This design was run with a modified .lib file in place of the original IHP SG13G2 PDK's. Gate delays, capacitances and power were changed (see the excerpt below), so these are not the results of the original IHP SG13G2. The PDK's .lef, .gds and wire RC files are unchanged.

`config.mk`:
```
export PLATFORM = ihp-sg13g2
export DESIGN_NAME = mux_vector_sequencer
export DESIGN_NICKNAME = d
export VERILOG_FILES = /design/src/rtl/mux_vector_sequencer.sv
export SDC_FILE = /design/constraint.sdc
export NUM_CORES = 1
export LEC_CHECK = 0
export ABC_AREA = 0
export BUFFER_PORTS_ARGS = -buffer_cell sg13g2_buf_4
export CORE_AREA = 20 20 111 114
export CTS_CLUSTER_SIZE = 7
export DETAILED_ROUTE_END_ITERATION = 12
export DIE_AREA = 0 0 131 134
export LIB_FILES = /design/modified/sg13g2_stdcell_typ_1p20V_25C.lib
export PLACE_DENSITY = 0.81
export SKIP_CTS_REPAIR_TIMING = 1
export SLEW_MARGIN = 5
export SYNTH_ARGS = -nofsm -noshare
export SYNTH_HDL_FRONTEND = slang
export SYNTH_SLANG_ARGS = --single-unit
```
`constraint.sdc`:
```
create_clock -name clk -period 1.37 [get_ports clk]
set_input_delay 0.0685 -clock clk [delete_from_list [all_inputs] [get_ports clk]]
set_output_delay 0.0685 -clock clk [all_outputs]
set_load 0.02 [all_outputs]
```
`src/rtl/mux_vector_sequencer.sv`:
```
// rtl/mux_vector_sequencer.sv - clocked exhaustive sweep/checker for a 3-input select stage (z = c ? b : a)
module mux_vector_sequencer #(
  parameter int SETTLE_CYCLES = 1,
  parameter int REPEAT        = 1,
  parameter int CNT_W         = 8
) (
  input  logic             clk,
  input  logic             reset,
  input  logic             start,
  input  logic             z,
  output logic             a,
  output logic             b,
  output logic             c,
  output logic             busy,
  output logic             done,
  output logic [CNT_W-1:0] pass_count,
  output logic [CNT_W-1:0] fail_count,
  output logic             err_valid,
  output logic [2:0]       err_vec,
  output logic [2:0]       first_fail_vec,
  output logic             any_fail
);

  typedef enum logic [1:0] {IDLE, SETTLE, CHECK, DONE} state_t;

  localparam logic [3:0]       SETTLE_LOAD = 4'(SETTLE_CYCLES - 1);
  localparam logic [7:0]       LAST_SWEEP  = 8'(REPEAT - 1);
  localparam logic [CNT_W-1:0] CNT_MAX     = {CNT_W{1'b1}};

  state_t     state_q, state_d;
  logic [2:0] vec;
  logic [3:0] settle_cnt;
  logic [7:0] sweep_cnt;
  logic       expected;
  logic       match;
  logic       last_vec;

  assign a = vec[2];
  assign b = vec[1];
  assign c = vec[0];

  assign expected = vec[0] ? vec[1] : vec[2];
  // Case equality so an X or Z on z is scored as a mismatch rather than ignored.
  assign match    = (z === expected);
  assign last_vec = (vec == 3'd7) && (sweep_cnt == LAST_SWEEP);

  always_ff @(posedge clk) begin
    if (reset) state_q <= IDLE;
    else       state_q <= state_d;
  end

  always_comb begin
    state_d = state_q;
    busy    = 1'b0;
    done    = 1'b0;
    case (state_q)
      IDLE: begin
        if (start) state_d = SETTLE;
      end
      SETTLE: begin
        busy = 1'b1;
        if (settle_cnt == 4'd0) state_d = CHECK;
      end
      CHECK: begin
        busy    = 1'b1;
        state_d = last_vec ? DONE : SETTLE;
      end
      DONE: begin
        done = 1'b1;
        if (start) state_d = SETTLE;
      end
      default: state_d = IDLE;
    endcase
  end

  always_ff @(posedge clk) begin
    if (reset) begin
      vec            <= 3'd0;
      settle_cnt     <= 4'd0;
      sweep_cnt      <= 8'd0;
      pass_count     <= '0;
      fail_count     <= '0;
      err_valid      <= 1'b0;
      err_vec        <= 3'd0;
      first_fail_vec <= 3'd0;
      any_fail       <= 1'b0;
    end else begin
      err_valid <= 1'b0;
      case (state_q)
        IDLE, DONE: begin
          if (start) begin
            vec            <= 3'd0;
            sweep_cnt      <= 8'd0;
            settle_cnt     <= SETTLE_LOAD;
            pass_count     <= '0;
            fail_count     <= '0;
            first_fail_vec <= 3'd0;
            any_fail       <= 1'b0;
          end
        end
        SETTLE: begin
          if (settle_cnt != 4'd0) settle_cnt <= settle_cnt - 4'd1;
        end
        CHECK: begin
          if (match) begin
            if (pass_count != CNT_MAX) pass_count <= pass_count + 1'b1;
          end else begin
            if (fail_count != CNT_MAX) fail_count <= fail_count + 1'b1;
            err_valid <= 1'b1;
            err_vec   <= vec;
            if (!any_fail) begin
              first_fail_vec <= vec;
              any_fail       <= 1'b1;
            end
          end
          settle_cnt <= SETTLE_LOAD;
          // On the final vector vec stays at 7 so a/b/c hold 1,1,1 in DONE.
          if (!last_vec) begin
            vec <= vec + 3'd1;
            if (vec == 3'd7) sweep_cnt <= sweep_cnt + 8'd1;
          end
        end
        default: ;
      endcase
    end
  end

endmodule

```
`ihp-sg13g2_excerpts/config.mk`:
```
# From ihp-sg13g2/config.mk (excerpt)
# A value set with ?= is a default, which the design's own settings replace.
export DONT_USE_CELLS += \
sg13g2_lgcp_1 \
sg13g2_sighold \
sg13g2_slgcp_1 \
sg13g2_dfrbp_2
export MIN_ROUTING_LAYER    ?= Metal2
export MAX_ROUTING_LAYER    ?= Metal5
```
`ihp-sg13g2_excerpts/tech.lef`:
```
# From ihp-sg13g2/lef/sg13g2_tech.lef (excerpt)
LAYER Metal1
  TYPE ROUTING ;
  DIRECTION HORIZONTAL ;
  PITCH 0.42 ;
  WIDTH 0.16 ;
END Metal1
LAYER Metal2
  TYPE ROUTING ;
  DIRECTION VERTICAL ;
  PITCH 0.48 ;
  WIDTH 0.20 ;
END Metal2
LAYER Metal3
  TYPE ROUTING ;
  DIRECTION HORIZONTAL ;
  PITCH 0.42 ;
  WIDTH 0.20 ;
END Metal3
LAYER Metal4
  TYPE ROUTING ;
  DIRECTION VERTICAL ;
  PITCH 0.48 ;
  WIDTH 0.20 ;
END Metal4
LAYER Metal5
  TYPE ROUTING ;
  DIRECTION HORIZONTAL ;
  PITCH 0.42 ;
  WIDTH 0.20 ;
END Metal5
# From ihp-sg13g2/lef/sg13g2_stdcell.lef (excerpt)
SITE CoreSite
  CLASS CORE ;
  SIZE 0.48 BY 3.78 ;
END CoreSite
```
`ihp-sg13g2_excerpts/setRC.tcl`:
```
# From ihp-sg13g2/setRC.tcl (excerpt)
# Resistance in kohm and capacitance in pF, per um of wire. Final timing uses extracted values instead.
set_layer_rc -layer Metal2 -resistance 2.53519E-03 -capacitance 1.69121E-04
set_layer_rc -layer Metal3 -resistance 1.54329E-03 -capacitance 1.82832E-04
set_layer_rc -layer Metal4 -resistance 6.31424E-04 -capacitance 1.66454E-04
set_layer_rc -layer Metal5 -resistance 6.84051E-04 -capacitance 8.57431E-05
set_wire_rc -signal -resistance 2.07259E-03 -capacitance 1.73072E-04
set_wire_rc -clock -resistance 2.48603E-03 -capacitance 1.44812E-04
```
`ihp-sg13g2_excerpts/modified/cells.lib`:
```
/* Modified .lib (not the original IHP SG13G2 values) */
/* An excerpt, not the whole library; the values are the modified ones that the flow read. It holds,
   for a selection of cell families, the type with the most total area after synthesis (run 1). Some
   cells of the worst setup path after layout (run 1) are included. Delay tables are given for some
   arcs of that path, cut to the rows and columns near its slews and loads. Of an arc's conditions,
   only those that set its delay on the path are kept. Further tables are examples, with their first
   few index points only. Other cells, attributes and tables are omitted. */
/* /design/modified/sg13g2_stdcell_typ_1p20V_25C.lib (modified) */
library (sg13g2_stdcell_typ_1p20V_25C) {
  delay_model : table_lookup;
  capacitive_load_unit (1,pf);
  leakage_power_unit : "1pW";
  time_unit : "1ns";
  voltage_unit : "1V";
  nom_voltage : 1.2;
  power_lut_template (POWER_7x7ds1) {
    variable_1 : input_transition_time;
    variable_2 : total_output_net_capacitance;
  }
  lu_table_template (TIMING_DELAY_7x7ds1) {
    variable_1 : input_net_transition;
    variable_2 : total_output_net_capacitance;
  }
  power_lut_template (passive_POWER_7x1ds1) {
    variable_1 : input_transition_time;
  }
  cell (sg13g2_a21oi_1) {
    area : 9.072;
    cell_leakage_power : 101.885;
    pin (Y) {
      direction : "output";
      function : "!((A1*A2)+B1)";
      max_capacitance : 0.3;
      timing () {
        related_pin : "A1";
        timing_sense : negative_unate;
        timing_type : combinational;
        cell_rise (TIMING_DELAY_7x7ds1) {
          index_1 ("0.0186, 0.0966");
          index_2 ("0.001, 0.0234, 0.039");
          values ( \
            "0.0492557, 0.187638, 0.282173", \
            "0.0762802, 0.22172, 0.3167" \
          );
        }
      }
    }
    pin (A1) {
      direction : "input";
      capacitance : 0.00304406;
    }
    pin (A2) {
      direction : "input";
      capacitance : 0.00307998;
    }
    pin (B1) {
      direction : "input";
      capacitance : 0.00290707;
    }
  }
  cell (sg13g2_and2_1) {
    area : 9.072;
    cell_leakage_power : 85.3182;
    pin (X) {
      direction : "output";
      function : "(A*B)";
      max_capacitance : 0.3;
      timing () {
        related_pin : "A";
        timing_sense : positive_unate;
        timing_type : combinational;
        cell_rise (TIMING_DELAY_7x7ds1) {
          index_1 ("0.0186, 0.0966");
          index_2 ("0.001, 0.0234, 0.039");
          values ( \
            "0.0457453, 0.0932066, 0.123362", \
            "0.0679562, 0.116089, 0.146192" \
          );
        }
      }
    }
    pin (A) {
      direction : "input";
      capacitance : 0.00239001;
    }
    pin (B) {
      direction : "input";
      capacitance : 0.00238395;
    }
  }
  cell (sg13g2_buf_1) {
    area : 7.2576;
    cell_leakage_power : 82.7377;
    pin (X) {
      direction : "output";
      function : "A";
      max_capacitance : 0.3;
      timing () {
        related_pin : "A";
        timing_sense : positive_unate;
        timing_type : combinational;
        cell_rise (TIMING_DELAY_7x7ds1) {
          index_1 ("0.0966, 0.174");
          index_2 ("0.039, 0.0648, 0.108");
          values ( \
            "0.12344, 0.169402, 0.246415", \
            "0.13718, 0.183219, 0.260129" \
          );
        }
      }
    }
    pin (A) {
      direction : "input";
      capacitance : 0.00237656;
    }
  }
  cell (sg13g2_dfrbpq_1) {
    area : 48.9888;
    cell_leakage_power : 321.625;
    pin (Q) {
      direction : "output";
      function : "IQ";
      max_capacitance : 0.3;
      timing () {
        related_pin : "CLK";
        timing_sense : non_unate;
        timing_type : rising_edge;
        cell_rise (TIMING_DELAY_7x7ds1) {
          index_1 ("0.0186, 0.0966");
          index_2 ("0.0234, 0.039");
          values ( \
            "0.245927, 0.294008", \
            "0.288269, 0.336479" \
          );
        }
      }
    }
    pin (CLK) {
      direction : "input";
      capacitance : 0.00265889;
      internal_power () {
        rise_power (passive_POWER_7x1ds1) {
          index_1 ("0.0186, 0.0966");
          values ( \
            "0.0107154, 0.0103407" \
          );
        }
      }
    }
    pin (D) {
      direction : "input";
      capacitance : 0.00136284;
    }
    pin (RESET_B) {
      direction : "input";
      capacitance : 0.00488319;
    }
    ff (IQ,IQN) {
      clear : "RESET_B'";
      clocked_on : "CLK";
      next_state : "D";
    }
  }
  cell (sg13g2_inv_1) {
    area : 5.4432;
    cell_leakage_power : 40.322;
    pin (Y) {
      direction : "output";
      function : "!(A)";
      max_capacitance : 0.3;
      timing () {
        related_pin : "A";
        timing_sense : negative_unate;
        timing_type : combinational;
        cell_rise (TIMING_DELAY_7x7ds1) {
          index_1 ("0.0186, 0.0966, 0.174");
          index_2 ("0.001, 0.0234, 0.039");
          values ( \
            "0.0129558, 0.053485, 0.0807263", \
            "0.025095, 0.0802488, 0.108575", \
            "0.0311594, 0.101449, 0.133079" \
          );
        }
      }
    }
    pin (A) {
      direction : "input";
      capacitance : 0.00387106;
    }
  }
  cell (sg13g2_mux2_1) {
    area : 18.144;
    cell_leakage_power : 142.877;
    pin (X) {
      direction : "output";
      function : "(!S*A0)+(S*A1)";
      max_capacitance : 0.3;
      timing () {
        related_pin : "S";
        timing_sense : negative_unate;
        timing_type : combinational;
        when : "(A0 * !A1)";
        cell_fall (TIMING_DELAY_7x7ds1) {
          index_1 ("0.0186, 0.0966");
          index_2 ("0.001, 0.0234");
          values ( \
            "0.153854, 0.227199", \
            "0.190911, 0.264177" \
          );
        }
      }
    }
    pin (A0) {
      direction : "input";
      capacitance : 0.00311422;
    }
    pin (A1) {
      direction : "input";
      capacitance : 0.00323076;
    }
    pin (S) {
      direction : "input";
      capacitance : 0.00565635;
    }
  }
  cell (sg13g2_nand2_1) {
    area : 7.2576;
    cell_leakage_power : 45.4975;
    pin (Y) {
      direction : "output";
      function : "!(A*B)";
      max_capacitance : 0.3;
      timing () {
        related_pin : "B";
        timing_sense : negative_unate;
        timing_type : combinational;
        cell_fall (TIMING_DELAY_7x7ds1) {
          index_1 ("0.0966, 0.174, 0.3294");
          index_2 ("0.001, 0.0234");
          values ( \
            "0.0620822, 0.171662", \
            "0.07693, 0.204213", \
            "0.0960264, 0.257489" \
          );
        }
      }
      internal_power () {
        related_pin : "B";
        rise_power (POWER_7x7ds1) {
          index_1 ("0.0186, 0.0966");
          index_2 ("0.001, 0.0234");
          values ( \
            "0.00251278, 0.00270283", \
            "0.00231626, 0.00252747" \
          );
        }
      }
    }
    pin (A) {
      direction : "input";
      capacitance : 0.00337654;
    }
    pin (B) {
      direction : "input";
      capacitance : 0.0034844;
    }
  }
  cell (sg13g2_nor2_1) {
    area : 7.2576;
    cell_leakage_power : 60.5342;
    pin (Y) {
      direction : "output";
      function : "!(A+B)";
      max_capacitance : 0.3;
    }
    pin (A) {
      direction : "input";
      capacitance : 0.00419614;
    }
    pin (B) {
      direction : "input";
      capacitance : 0.0040283;
    }
  }
  cell (sg13g2_nor2_2) {
    area : 10.8864;
    pin (Y) {
      direction : "output";
      function : "!(A+B)";
      max_capacitance : 0.3;
      timing () {
        related_pin : "B";
        timing_sense : negative_unate;
        timing_type : combinational;
        cell_rise (TIMING_DELAY_7x7ds1) {
          index_1 ("0.0186, 0.0966");
          index_2 ("0.001, 0.0234");
          values ( \
            "0.0242275, 0.0774674", \
            "0.0402362, 0.103929" \
          );
        }
      }
    }
    pin (A) {
      direction : "input";
      capacitance : 0.00800858;
    }
    pin (B) {
      direction : "input";
      capacitance : 0.00773396;
    }
  }
  cell (sg13g2_o21ai_1) {
    area : 9.072;
    cell_leakage_power : 56.988;
    pin (Y) {
      direction : "output";
      function : "!((A1+A2)*B1)";
      max_capacitance : 0.3;
      timing () {
        related_pin : "A1";
        timing_sense : negative_unate;
        timing_type : combinational;
        cell_rise (TIMING_DELAY_7x7ds1) {
          index_1 ("0.0186, 0.0966");
          index_2 ("0.001, 0.0234, 0.039");
          values ( \
            "0.05481, 0.183374, 0.271407", \
            "0.0781856, 0.209946, 0.298211" \
          );
        }
      }
      internal_power () {
        related_pin : "B1";
        rise_power (POWER_7x7ds1) {
          index_1 ("0.0186, 0.0966");
          index_2 ("0.001, 0.0234, 0.039");
          values ( \
            "0.00158805, 0.00206962, 0.00206247", \
            "0.00144423, 0.0018483, 0.00188484" \
          );
        }
      }
    }
    pin (A1) {
      direction : "input";
      capacitance : 0.00404586;
    }
    pin (A2) {
      direction : "input";
      capacitance : 0.00400872;
    }
    pin (B1) {
      direction : "input";
      capacitance : 0.00385156;
    }
  }
  cell (sg13g2_or2_1) {
    area : 9.072;
    cell_leakage_power : 85.0223;
    pin (X) {
      direction : "output";
      function : "(A+B)";
      max_capacitance : 0.3;
      timing () {
        related_pin : "A";
        timing_sense : positive_unate;
        timing_type : combinational;
        cell_rise (TIMING_DELAY_7x7ds1) {
          index_1 ("0.0186, 0.0966, 0.174");
          index_2 ("0.001, 0.0234, 0.039");
          values ( \
            "0.0631307, 0.137022, 0.185667", \
            "0.104754, 0.179231, 0.227936", \
            "0.131597, 0.207048, 0.255706" \
          );
        }
      }
    }
    pin (A) {
      direction : "input";
      capacitance : 0.00271563;
    }
    pin (B) {
      direction : "input";
      capacitance : 0.00252683;
    }
  }
  cell (sg13g2_tiehi) {
    area : 7.2576;
    cell_leakage_power : 43.5496;
    pin (L_HI) {
      direction : "output";
      function : "1";
    }
  }
  cell (sg13g2_xnor2_1) {
    area : 14.5152;
    cell_leakage_power : 136.337;
    pin (Y) {
      direction : "output";
      function : "!(A^B)";
      max_capacitance : 0.3;
    }
    pin (A) {
      direction : "input";
      capacitance : 0.00635262;
    }
    pin (B) {
      direction : "input";
      capacitance : 0.00574979;
    }
  }
  cell (sg13g2_xor2_1) {
    area : 14.5152;
    pin (X) {
      direction : "output";
      function : "(A^B)";
      max_capacitance : 0.3;
      timing () {
        related_pin : "A";
        timing_sense : positive_unate;
        timing_type : combinational;
        when : "!B";
        cell_rise (TIMING_DELAY_7x7ds1) {
          index_1 ("0.0186, 0.0966");
          index_2 ("0.001, 0.0234");
          values ( \
            "0.0797373, 0.22826", \
            "0.120659, 0.26843" \
          );
        }
      }
    }
    pin (A) {
      direction : "input";
      capacitance : 0.00649216;
    }
    pin (B) {
      direction : "input";
      capacitance : 0.00580324;
    }
  }
}
```
Results with the modified .lib:
* Use of the excerpt's cells after synthesis (run 1)
** Cells by type
- dfrbpq_1 :: count 41, area 2008.5 µm²
- o21ai_1 :: count 30, area 272.2 µm²
- nand2_1 :: count 34, area 246.8 µm²
- a21oi_1 :: count 24, area 217.7 µm²
- nor2_1 :: count 22, area 159.7 µm²
- and2_1 :: count 12, area 108.9 µm²
- buf_1 :: count 12, area 87.1 µm²
- mux2_1 :: count 4, area 72.6 µm²
- inv_1 :: count 11, area 59.9 µm²
- or2_1 :: count 3, area 27.2 µm²
- xnor2_1 :: count 1, area 14.5 µm²
- xor2_1 :: count 1, area 14.5 µm²
- tiehi :: count 1, area 7.3 µm²
- types not in the excerpt (15) :: count 78, area 868.8 µm²
- total :: count 274, area 4165.5 µm²

* Cell delays on the worst setup path of the routed design (run 1)
With extracted wires. A load is pins plus wire; the timer also models wire resistance, so a delay can differ from the table's value at that load.
** Launch
- Path type :: register to register
- Launch clock arrival :: 0.1413 ns
** Arcs
- dfrbpq_1 :: pins CLK to Q, edges rise to rise, input wire delay 0.0000 ns, input transition 0.0301 ns, fanout 5, output load 0.0248 pF, arc delay 0.2564 ns, arrival at the output 0.3977 ns
- mux2_2 :: pins A0 to X, edges rise to rise, input wire delay 0.0001 ns, input transition 0.1182 ns, fanout 2, output load 0.0178 pF, arc delay 0.1821 ns, arrival at the output 0.5800 ns
- xor2_1 :: pins A to X, edges rise to rise, input wire delay 0.0002 ns, input transition 0.0628 ns, fanout 2, output load 0.0087 pF, arc delay 0.1540 ns, arrival at the output 0.7342 ns
- buf_1 :: pins A to X, edges rise to rise, input wire delay 0.0001 ns, input transition 0.1091 ns, fanout 7, output load 0.0425 pF, arc delay 0.1315 ns, arrival at the output 0.8657 ns
- nand2_1 :: pins B to Y, edges rise to fall, input wire delay 0.0002 ns, input transition 0.1140 ns, fanout 2, output load 0.0112 pF, arc delay 0.1172 ns, arrival at the output 0.9832 ns
- nor2_2 :: pins B to Y, edges fall to rise, input wire delay 0.0001 ns, input transition 0.0852 ns, fanout 3, output load 0.0202 pF, arc delay 0.0910 ns, arrival at the output 1.0743 ns
- mux2_1 :: pins S to X, edges rise to fall, input wire delay 0.0001 ns, input transition 0.0826 ns, fanout 1, output load 0.0016 pF, arc delay 0.1864 ns, arrival at the output 1.2607 ns
** End of the path
- Arrival :: 1.2607 ns
- Required time :: 1.3787 ns
- Slack :: 0.1180 ns

Results with the modified .lib:
==> flow_summary.ini, run 1 <==
[status]
status = finished clean

[routing]
first_iter_violations = 181
dr.pass1.iters = 4
wl_per_cell_um = 21.4
via_per_inst = 5.85
wl_um = 7930
antenna_left = 0
post-route-drc-count = 0
vias = 2171

[worst_setup_path]
regToRegEndpoint = first_fail_vec[2]
required_ns = 1.38
cp_data_arrival_time_ns = 1.26
start_kind = flip-flop
crit_family = multiplexers
critPathKind = reg -> reg
timing.rr.start = vec[2]
r2r_slack_ns = 0.12
crit_buf_inv = 1
path_depth = 6
crit_slowest_cell = dfrbpq_1
ff2ff_path_depth = 6
worstSetupEndpointType = flip-flop
path_max_fanout = 7
path_cells = mux2_2 > xor2_1 > buf_1 > nand2_1 > nor2_2 > mux2_1
slowest_delay_ns = 0.26

[yosys]
netlist_area_mm2 = 0.00417
synth_mux_area_frac = 0.0222
synth_comb_area_leader = simple AND/OR/NAND/NOR gates
ys_ff_latch = 41
synth_warnings = 1
yosysSeqAreaShare = 0.482
syn_avg_cell_area_um2 = 15.2
synth_ff_type = dfrbpq_1
synth_compound_area_frac = 0.157
synth-simple-area-share = 0.284
synth_cell_type_count = 28
synthXorXnorAreaFrac = 0.00697
netlist_instances = 274

[global_route]
grt_max_degree = 9
grt_pass1_vias = 2128
grt.total_usage = 0.0650
gr-total-overflow = 0
grt_pass1_wl_um = 12900
antenna_found_initial = 0

[placed_design]
hpwlAfterDp_um = 6100
dp_slack_ns = 0.0654
portBuffers = 32
dp.cells = 353
place_area_mm2 = 0.00494
gp_congestion = 0.478

[cts]
path_clk_slew_ns = 0.03
cts-root-buf = buf_4
clock_sinks = 41
clk_path_buf_depth = 2
cts_tree = built
cts.htree.levels = 3
clk_latency_ns = 0.14
numCtsBuffers = 9

[sta]
grt_setup_unrepaired = false
tightest_slew_ns = 0.283
final_hold_viol_count = 0
setup_violations = 0
skew_ns = 0.00443
slew_headroom = 0.887
slew_viol_final = 0
timing.final.ws_setup_ns = 0.118
drv_fanout = 0
final.setup.tns_ns = 0
min_period_over_period = 0.914
period_needed_ns = 1.25
clock.fmax_mhz = 799

[final_layout]
drive_gt1_frac = 0.148
final_cell_mix = 41 x tiehi, 41 x buf_4, 39 x dfrbpq_1
area_growth_pct = 23.8
final_cells = 371
nFillCells = 451
stdcell_area_mm2 = 0.00516
fin_nets = 370
diodes = 0
multi_input_area_mm2 = 0.00197
seqCellArea_mm2 = 0.00201

[die]
placementRows = 24
core-area_mm2 = 0.00823
nWellTaps = 0
start_util = 0.506
die_area_mm2 = 0.0176
dieHeight_um = 134
ioPinCount = 33
die_w_um = 131

[flow_run]
max-cap-violations = 0

[power_and_ir_drop]
p_per_area_mw_per_mm2 = 503
vdd_drop_max_mv = 4.13
p_leak_nw = 156

[min_path]
hold-path-endpoint = sweep_cnt[2]
hold_path_startpoint = reset
hp-class = in -> reg
holdPathStages = 2
## Yosys cell counts, types with 2 or more instances
cell type / n / area share
nor3_1: 8 / 0.017
o21ai_1: 30 / 0.065
nand2b_1: 6 / 0.013
a21oi_1: 24 / 0.052
nor2b_1: 10 / 0.022
buf_1: 12 / 0.021
nor2_1: 22 / 0.038
nand4_1: 2 / 0.0052
or3_1: 2 / 0.0061
nand3_1: 14 / 0.030
nand2_1: 34 / 0.059
and3_1: 3 / 0.0091
a21o_1: 4 / 0.012
and2_1: 12 / 0.026
or2_1: 3 / 0.0065
inv_1: 11 / 0.014
nand3b_1: 4 / 0.012
mux2_1: 4 / 0.017
nor4_1: 8 / 0.021
a22oi_1: 9 / 0.023
dfrbpq_1: 41 / 0.48
and4_1: 5 / 0.017
## cell families after synthesis
kind of cell           after synthesis
AND/OR/NAND/NOR                    133
flip-flops                          41
multiplexers                         5
XOR/XNOR                             2
AO/OA/AOI/OAI                       68
buffers and inverters               24
other                                1
## worst max-delay path by stage
stage	to	from
after detailed placement	fail_count[2]	vec[2]
after global placement	sweep_cnt[7]	vec[0]
after global routing	sweep_cnt[6]	vec[0]
final	first_fail_vec[2]	vec[2]
after CTS	fail_count[2]	vec[2]
after floorplan	pass_count[0]	vec[0]
## routing by layer
| layer | vias up | wire length [µm] | global-route usage |
|---|---|---|---|
| Metal4 | 0 | 255 | 0 |
| Metal5 | - | 0 | 0 |
| Metal3 | 53 | 3200 | 0.0917 |
| Metal1 | 1139 | - | - |
| Metal2 | 979 | 4470 | 0.181 |
## registers in the layout (all words and copies together) (netlist names)
register	flops
pass_count	8
settle_cnt	4
any_fail	1
err_valid	1
sweep_cnt	8
first_fail_vec	3
fail_count	8
vec	3
err_vec	3
state_q	2
## worst register-to-register path: stages, from the launching register on
cell and delay, ns:
dfrbpq_1 0.26, mux2_2 0.18, xor2_1 0.15, buf_1 0.13, nand2_1 0.12, nor2_2 0.09
mux2_1 0.19
## power breakdown
part           total [mW]  switching [mW]  internal [mW]
combinational       0.213           0.131         0.0821
clock               0.785           0.286          0.500
sequential           1.60         0.00954           1.59
total                2.60           0.426           2.17
## stage by stage
step	util	power [mW]	hold WS, ns
floorplan	-	1.76	0.238
global route	0.627	2.68	0.0517
detailed placement	0.600	1.82	0.207
CTS	0.624	2.60	0.0546
global placement	0.600	1.81	0.208
finish	0.627	2.60	0.0573
## cell type report
class                      instances  area share
sequential                        41       0.390
multi-input combinational        208       0.381
timing repair buffer              54       0.122
tie                               41      0.0577
clock buffer                      16      0.0376
inverter                          11      0.0116
Power figures use the tool's default switching activity.
==> run 2: changes to the inputs <==
--- a/config.mk
+++ b/config.mk
@@ -13,6 +13,7 @@
 export DIE_AREA = 0 0 131 134
 export LIB_FILES = /design/modified/sg13g2_stdcell_typ_1p20V_25C.lib
 export PLACE_DENSITY = 0.81
+export REMOVE_ABC_BUFFERS = 1
 export SKIP_CTS_REPAIR_TIMING = 1
 export SLEW_MARGIN = 5
 export SYNTH_ARGS = -nofsm -noshare
Results with the modified .lib:
==> flow_summary.ini, run 2 (synthesis gave the netlist of run 1 again) <==
[status]
status = finished clean

[final_layout]
fin_nets = 369
fin_util = 0.625
drive_gt1_frac = 0.138
area_growth_pct = 23.5
final_cell_mix = 41 x dfrbpq_1, 41 x tiehi, 41 x buf_4
diodes = 0
reg_top3 = fail_count (8), pass_count (8), sweep_cnt (8)
nFillCells = 464
seqCellArea_mm2 = 0.00201
final_cells = 370
multi_input_area_mm2 = 0.00197

[die]
ioPinCount = 33
die_w_um = 131
start_util = 0.506
die_area_mm2 = 0.0176
placementRows = 24
core-area_mm2 = 0.00823
dieHeight_um = 134
nWellTaps = 0

[sta]
clock.fmax_mhz = 744
drv_fanout = 0
tightest_slew_ns = 0.268
setup_violations = 0
period_needed_ns = 1.34
skew_ns = 0.000849
min_period_over_period = 0.981
final_hold_viol_count = 0
slew_headroom = 0.893
slew_viol_final = 0

[cts]
clk_path_buf_depth = 2
clk_latency_ns = 0.14
cts.htree.levels = 3
clock_sinks = 41
cts_tree = built
numCtsBuffers = 9
cts-root-buf = buf_4
path_clk_slew_ns = 0.03

[global_route]
grt_max_degree = 9
grt_pass1_wl_um = 12900
grt.total_usage = 0.0641
antenna_found_initial = 0
gr-total-overflow = 0
grt_pass1_vias = 2118

[worst_setup_path]
ff2ff_path_depth = 6
timing.rr.start = vec[0]
r2r_slack_ns = 0.03
cp_data_arrival_time_ns = 1.34
required_ns = 1.37
worstSetupEndpointType = flip-flop
start_kind = flip-flop
critPathKind = reg -> reg
path_max_fanout = 5
regToRegEndpoint = pass_count[0]

[routing]
antenna_left = 0
post-route-drc-count = 0
first_iter_violations = 123
via_per_inst = 5.75
wl_per_cell_um = 21.4
wl_um = 7920
vias = 2127
dr.pass1.iters = 4

[placed_design]
portBuffers = 32
gp_congestion = 0.482
dp.cells = 353
hpwlAfterDp_um = 6290

[power_and_ir_drop]
p_int_mw = 2.17
p_leak_nw = 154
switching_power_mw = 0.417
p_per_area_mw_per_mm2 = 502
swShare = 0.161
p_seq_frac = 0.618
clkPwrFrac = 0.301
vdd_drop_max_mv = 4.68
power_frac_comb = 0.081

[min_path]
hold-path-endpoint = pass_count[0]
hp-class = in -> reg
hold_path_startpoint = reset
holdPathStages = 2

[flow_run]
max-cap-violations = 0
run 2: worst max path at each step:
stage | from | end | slack, ns | cells past startpoint
2_1_floorplan | vec[0] | pass_count[0] | -0.22 | 5
3_3_place_gp | vec[0] | first_fail_vec[2] | 0.05 | 5
3_5_place_dp | vec[0] | first_fail_vec[0] | -0.02 | 5
4_1_cts | vec[0] | first_fail_vec[0] | -0.02 | 5
5_1_grt | vec[0] | pass_count[0] | -0.02 | 6
6_report | vec[0] | pass_count[0] | 0.03 | 6
run 2: stage by stage:
| stage | worst slack, ns | setup TNS (ns) | hold slack, ns | power (mW) | cell area (µm²) |
|---|---|---|---|---|---|
| after global placement | 0.0542 | 0 | 0.190 | 1.81 | 4930 |
| after floorplan | -0.224 | -2.04 | 0.123 | 1.73 | 4320 |
| after global routing | -0.0249 | -0.0249 | 0.0542 | 2.67 | 5140 |
| final | 0.0265 | 0 | 0.0631 | 2.58 | 5140 |
| after detailed placement | -0.0154 | -0.0361 | 0.203 | 1.81 | 4930 |
| after CTS | -0.0238 | -0.0604 | 0.0548 | 2.60 | 5130 |
run 2: critical path, stage by stage, from the launching register on:
cell and delay [ns]:
dfrbpq_1 0.23, mux2_2 0.23, xor2_1 0.19, a221oi_1 0.18, buf_1 0.10, mux2_1 0.20, nor2_1 0.06
run 2: layer usage:
layer   GRT usage  routed length (µm)
Metal5          0                   0
Metal3     0.0957                3370
Metal4          0                 172
Metal2      0.171                4380
run 2: layout make-up:
| class | instances | share of cell area |
|---|---|---|
| Inverter | 11 | 0.0116 |
| Clock buffer | 16 | 0.0377 |
| Multi-Input combinational cell | 208 | 0.382 |
| Tie cell | 41 | 0.0578 |
| Sequential cell | 41 | 0.390 |
| Timing Repair Buffer | 53 | 0.120 |
run 2: power by group through the flow:
| stage | registers, mW | clock network, mW | logic, mW |
|---|---|---|---|
| final | 1.60 | 0.777 | 0.210 |
| after global routing | 1.60 | 0.840 | 0.231 |
| after CTS | 1.60 | 0.798 | 0.205 |
| after detailed placement | 1.61 | 0 | 0.204 |
| after global placement | 1.61 | 0 | 0.202 |
| after floorplan | 1.62 | 0 | 0.115 |
==> run 3: changes to the inputs <==
--- a/config.mk
+++ b/config.mk
@@ -7,13 +7,14 @@
 export LEC_CHECK = 0
 export ABC_AREA = 0
 export BUFFER_PORTS_ARGS = -buffer_cell sg13g2_buf_4
-export CORE_AREA = 20 20 111 114
+export CORE_AREA = 30 30 121 124
 export CTS_CLUSTER_SIZE = 7
 export DETAILED_ROUTE_END_ITERATION = 12
-export DIE_AREA = 0 0 131 134
+export DIE_AREA = 0 0 151 154
 export LIB_FILES = /design/modified/sg13g2_stdcell_typ_1p20V_25C.lib
 export PLACE_DENSITY = 0.81
 export REMOVE_ABC_BUFFERS = 1
+export SETUP_SLACK_MARGIN = 0.15
 export SKIP_CTS_REPAIR_TIMING = 1
 export SLEW_MARGIN = 5
 export SYNTH_ARGS = -nofsm -noshare
Results with the modified .lib:
==> flow_summary.ini, run 3 (synthesis gave the netlist of run 1 again) <==
[routing]
first_iter_violations = 202
post-route-drc-count = 0
drt-metal2-wl_um = 4360
wl_um = 8120
wl_metal3_um = 3480
vias = 2181
dr_wl_metal4_um = 270
antenna_left = 0
wl_per_cell_um = 21.3
dr.pass1.iters = 5
via_per_inst = 5.71

[global_route]
grt_pass1_wl_um = 12200
grt_max_degree = 9
grt_pass1_vias = 2068
antenna_found_initial = 0
grt.total_usage = 0.0472
gr-total-overflow = 0

[sta]
final.setup.tns_ns = 0
drv_fanout = 0
tightest_slew_ns = 0.236
slew_viol_final = 0
min_period_over_period = 0.890
final_hold_viol_count = 0
slew_headroom = 0.906
hold_slack_ns = 0.144
grt_setup_unrepaired = true
skew_ns = 0.00336
setup_violations = 0
clock.fmax_mhz = 820
period_needed_ns = 1.22

[power_and_ir_drop]
clkPwrFrac = 0.301
p_leak_nw = 151
vdd_drop_max_mv = 6.51
p_seq_frac = 0.610
p_int_mw = 2.18
switching_power_mw = 0.433
power_frac_comb = 0.089
p_per_area_mw_per_mm2 = 496
swShare = 0.165

[worst_setup_path]
start_kind = flip-flop
slowest_delay_ns = 0.21
cpMostUsedCell = buf_2
critPathKind = reg -> reg
worstSetupEndpointType = flip-flop
path_max_fanout = 3
crit_slowest_cell = dfrbpq_2
crit_buf_inv = 3
crit_family = compound AO/OA/AOI/OAI gates
path_cells = mux2_2 > xor2_1 > buf_1 > a221oi_1 > buf_2 > buf_2 > o21ai_1 > a21o_1
required_ns = 1.38
cp_data_arrival_time_ns = 1.23

[placed_design]
dp.cells = 354
place_area_mm2 = 0.00494
gp_congestion = 0.507
portBuffers = 32
hpwlAfterDp_um = 6350

[cts]
clock_sinks = 41
cts-root-buf = buf_4
clk_latency_ns = 0.14
cts.htree.levels = 3
path_clk_slew_ns = 0.03
cts_tree = built
numCtsBuffers = 9
clk_path_buf_depth = 2

[die]
dieHeight_um = 154
die_area_mm2 = 0.0233
nWellTaps = 0
placementRows = 24
ioPinCount = 33
die_w_um = 151
start_util = 0.506
core-area_mm2 = 0.00823

[final_layout]
stdcell_area_mm2 = 0.00528
final_cells = 382
diodes = 0
fin_util = 0.641
drive_gt1_frac = 0.170
area_growth_pct = 26.7
final_cell_mix = 41 x tiehi, 41 x buf_4, 38 x dfrbpq_1
reg_top3 = fail_count (8), pass_count (8), sweep_cnt (8)
fin_nets = 381

[flow_run]
max-cap-violations = 0

[status]
status = finished clean

[min_path]
hp-class = in -> reg
-- run 3: worst paths after layout --
path	cells after the start	slack, ns	startpoint	end
worst max-delay path	8	0.15	vec[0]	pass_count[2]
worst min-delay path	4	0.14	reset	sweep_cnt[4]
worst max register to register	8	0.15	vec[0]	pass_count[2]
worst min register to register	1	0.31	settle_cnt[3]	settle_cnt[3]
-- run 3: through the flow --
stage | setup WS, ns | power (mW)
final | 0.150 | 2.62
after global routing | 0.109 | 2.70
after CTS | 0.00941 | 2.61
after detailed placement | 0.0246 | 1.82
after global placement | 0.0734 | 1.81
after floorplan | -0.224 | 1.73
-- run 3: final cells by class --
cell class | instances | area (µm²)
Timing Repair Buffer | 65 | 711
Tie cell | 41 | 298
Sequential cell | 41 | 2010
Inverter | 11 | 59.9
Clock buffer | 16 | 194
Fill cell | 452 | 2950
Multi-Input combinational cell | 208 | 2000
-- run 3: worst min-delay path: stages --
cell and delay (ns):
buf_4 0.05, nor2_2 0.04, nand3_1 0.04, o21ai_1 0.04
-- run 3: power by group through the flow --
stage / Combinational [mW] / Sequential [mW] / Clock, mW
6_report: 0.232 / 1.60 / 0.788
4_1_cts: 0.208 / 1.59 / 0.809
5_1_grt: 0.254 / 1.60 / 0.845
3_5_place_dp: 0.207 / 1.61 / 0
3_3_place_gp: 0.206 / 1.61 / 0
2_1_floorplan: 0.115 / 1.62 / 0
-- run 3: layer usage --
metal / vias to the layer above / global-route usage / share of wire
Metal1: 1156 / - / -
Metal2: 969 / 0.119 / 0.54
Metal3: 56 / 0.0738 / 0.43
Metal4: 0 / 0 / 0.033
Metal5: - / 0 / 0
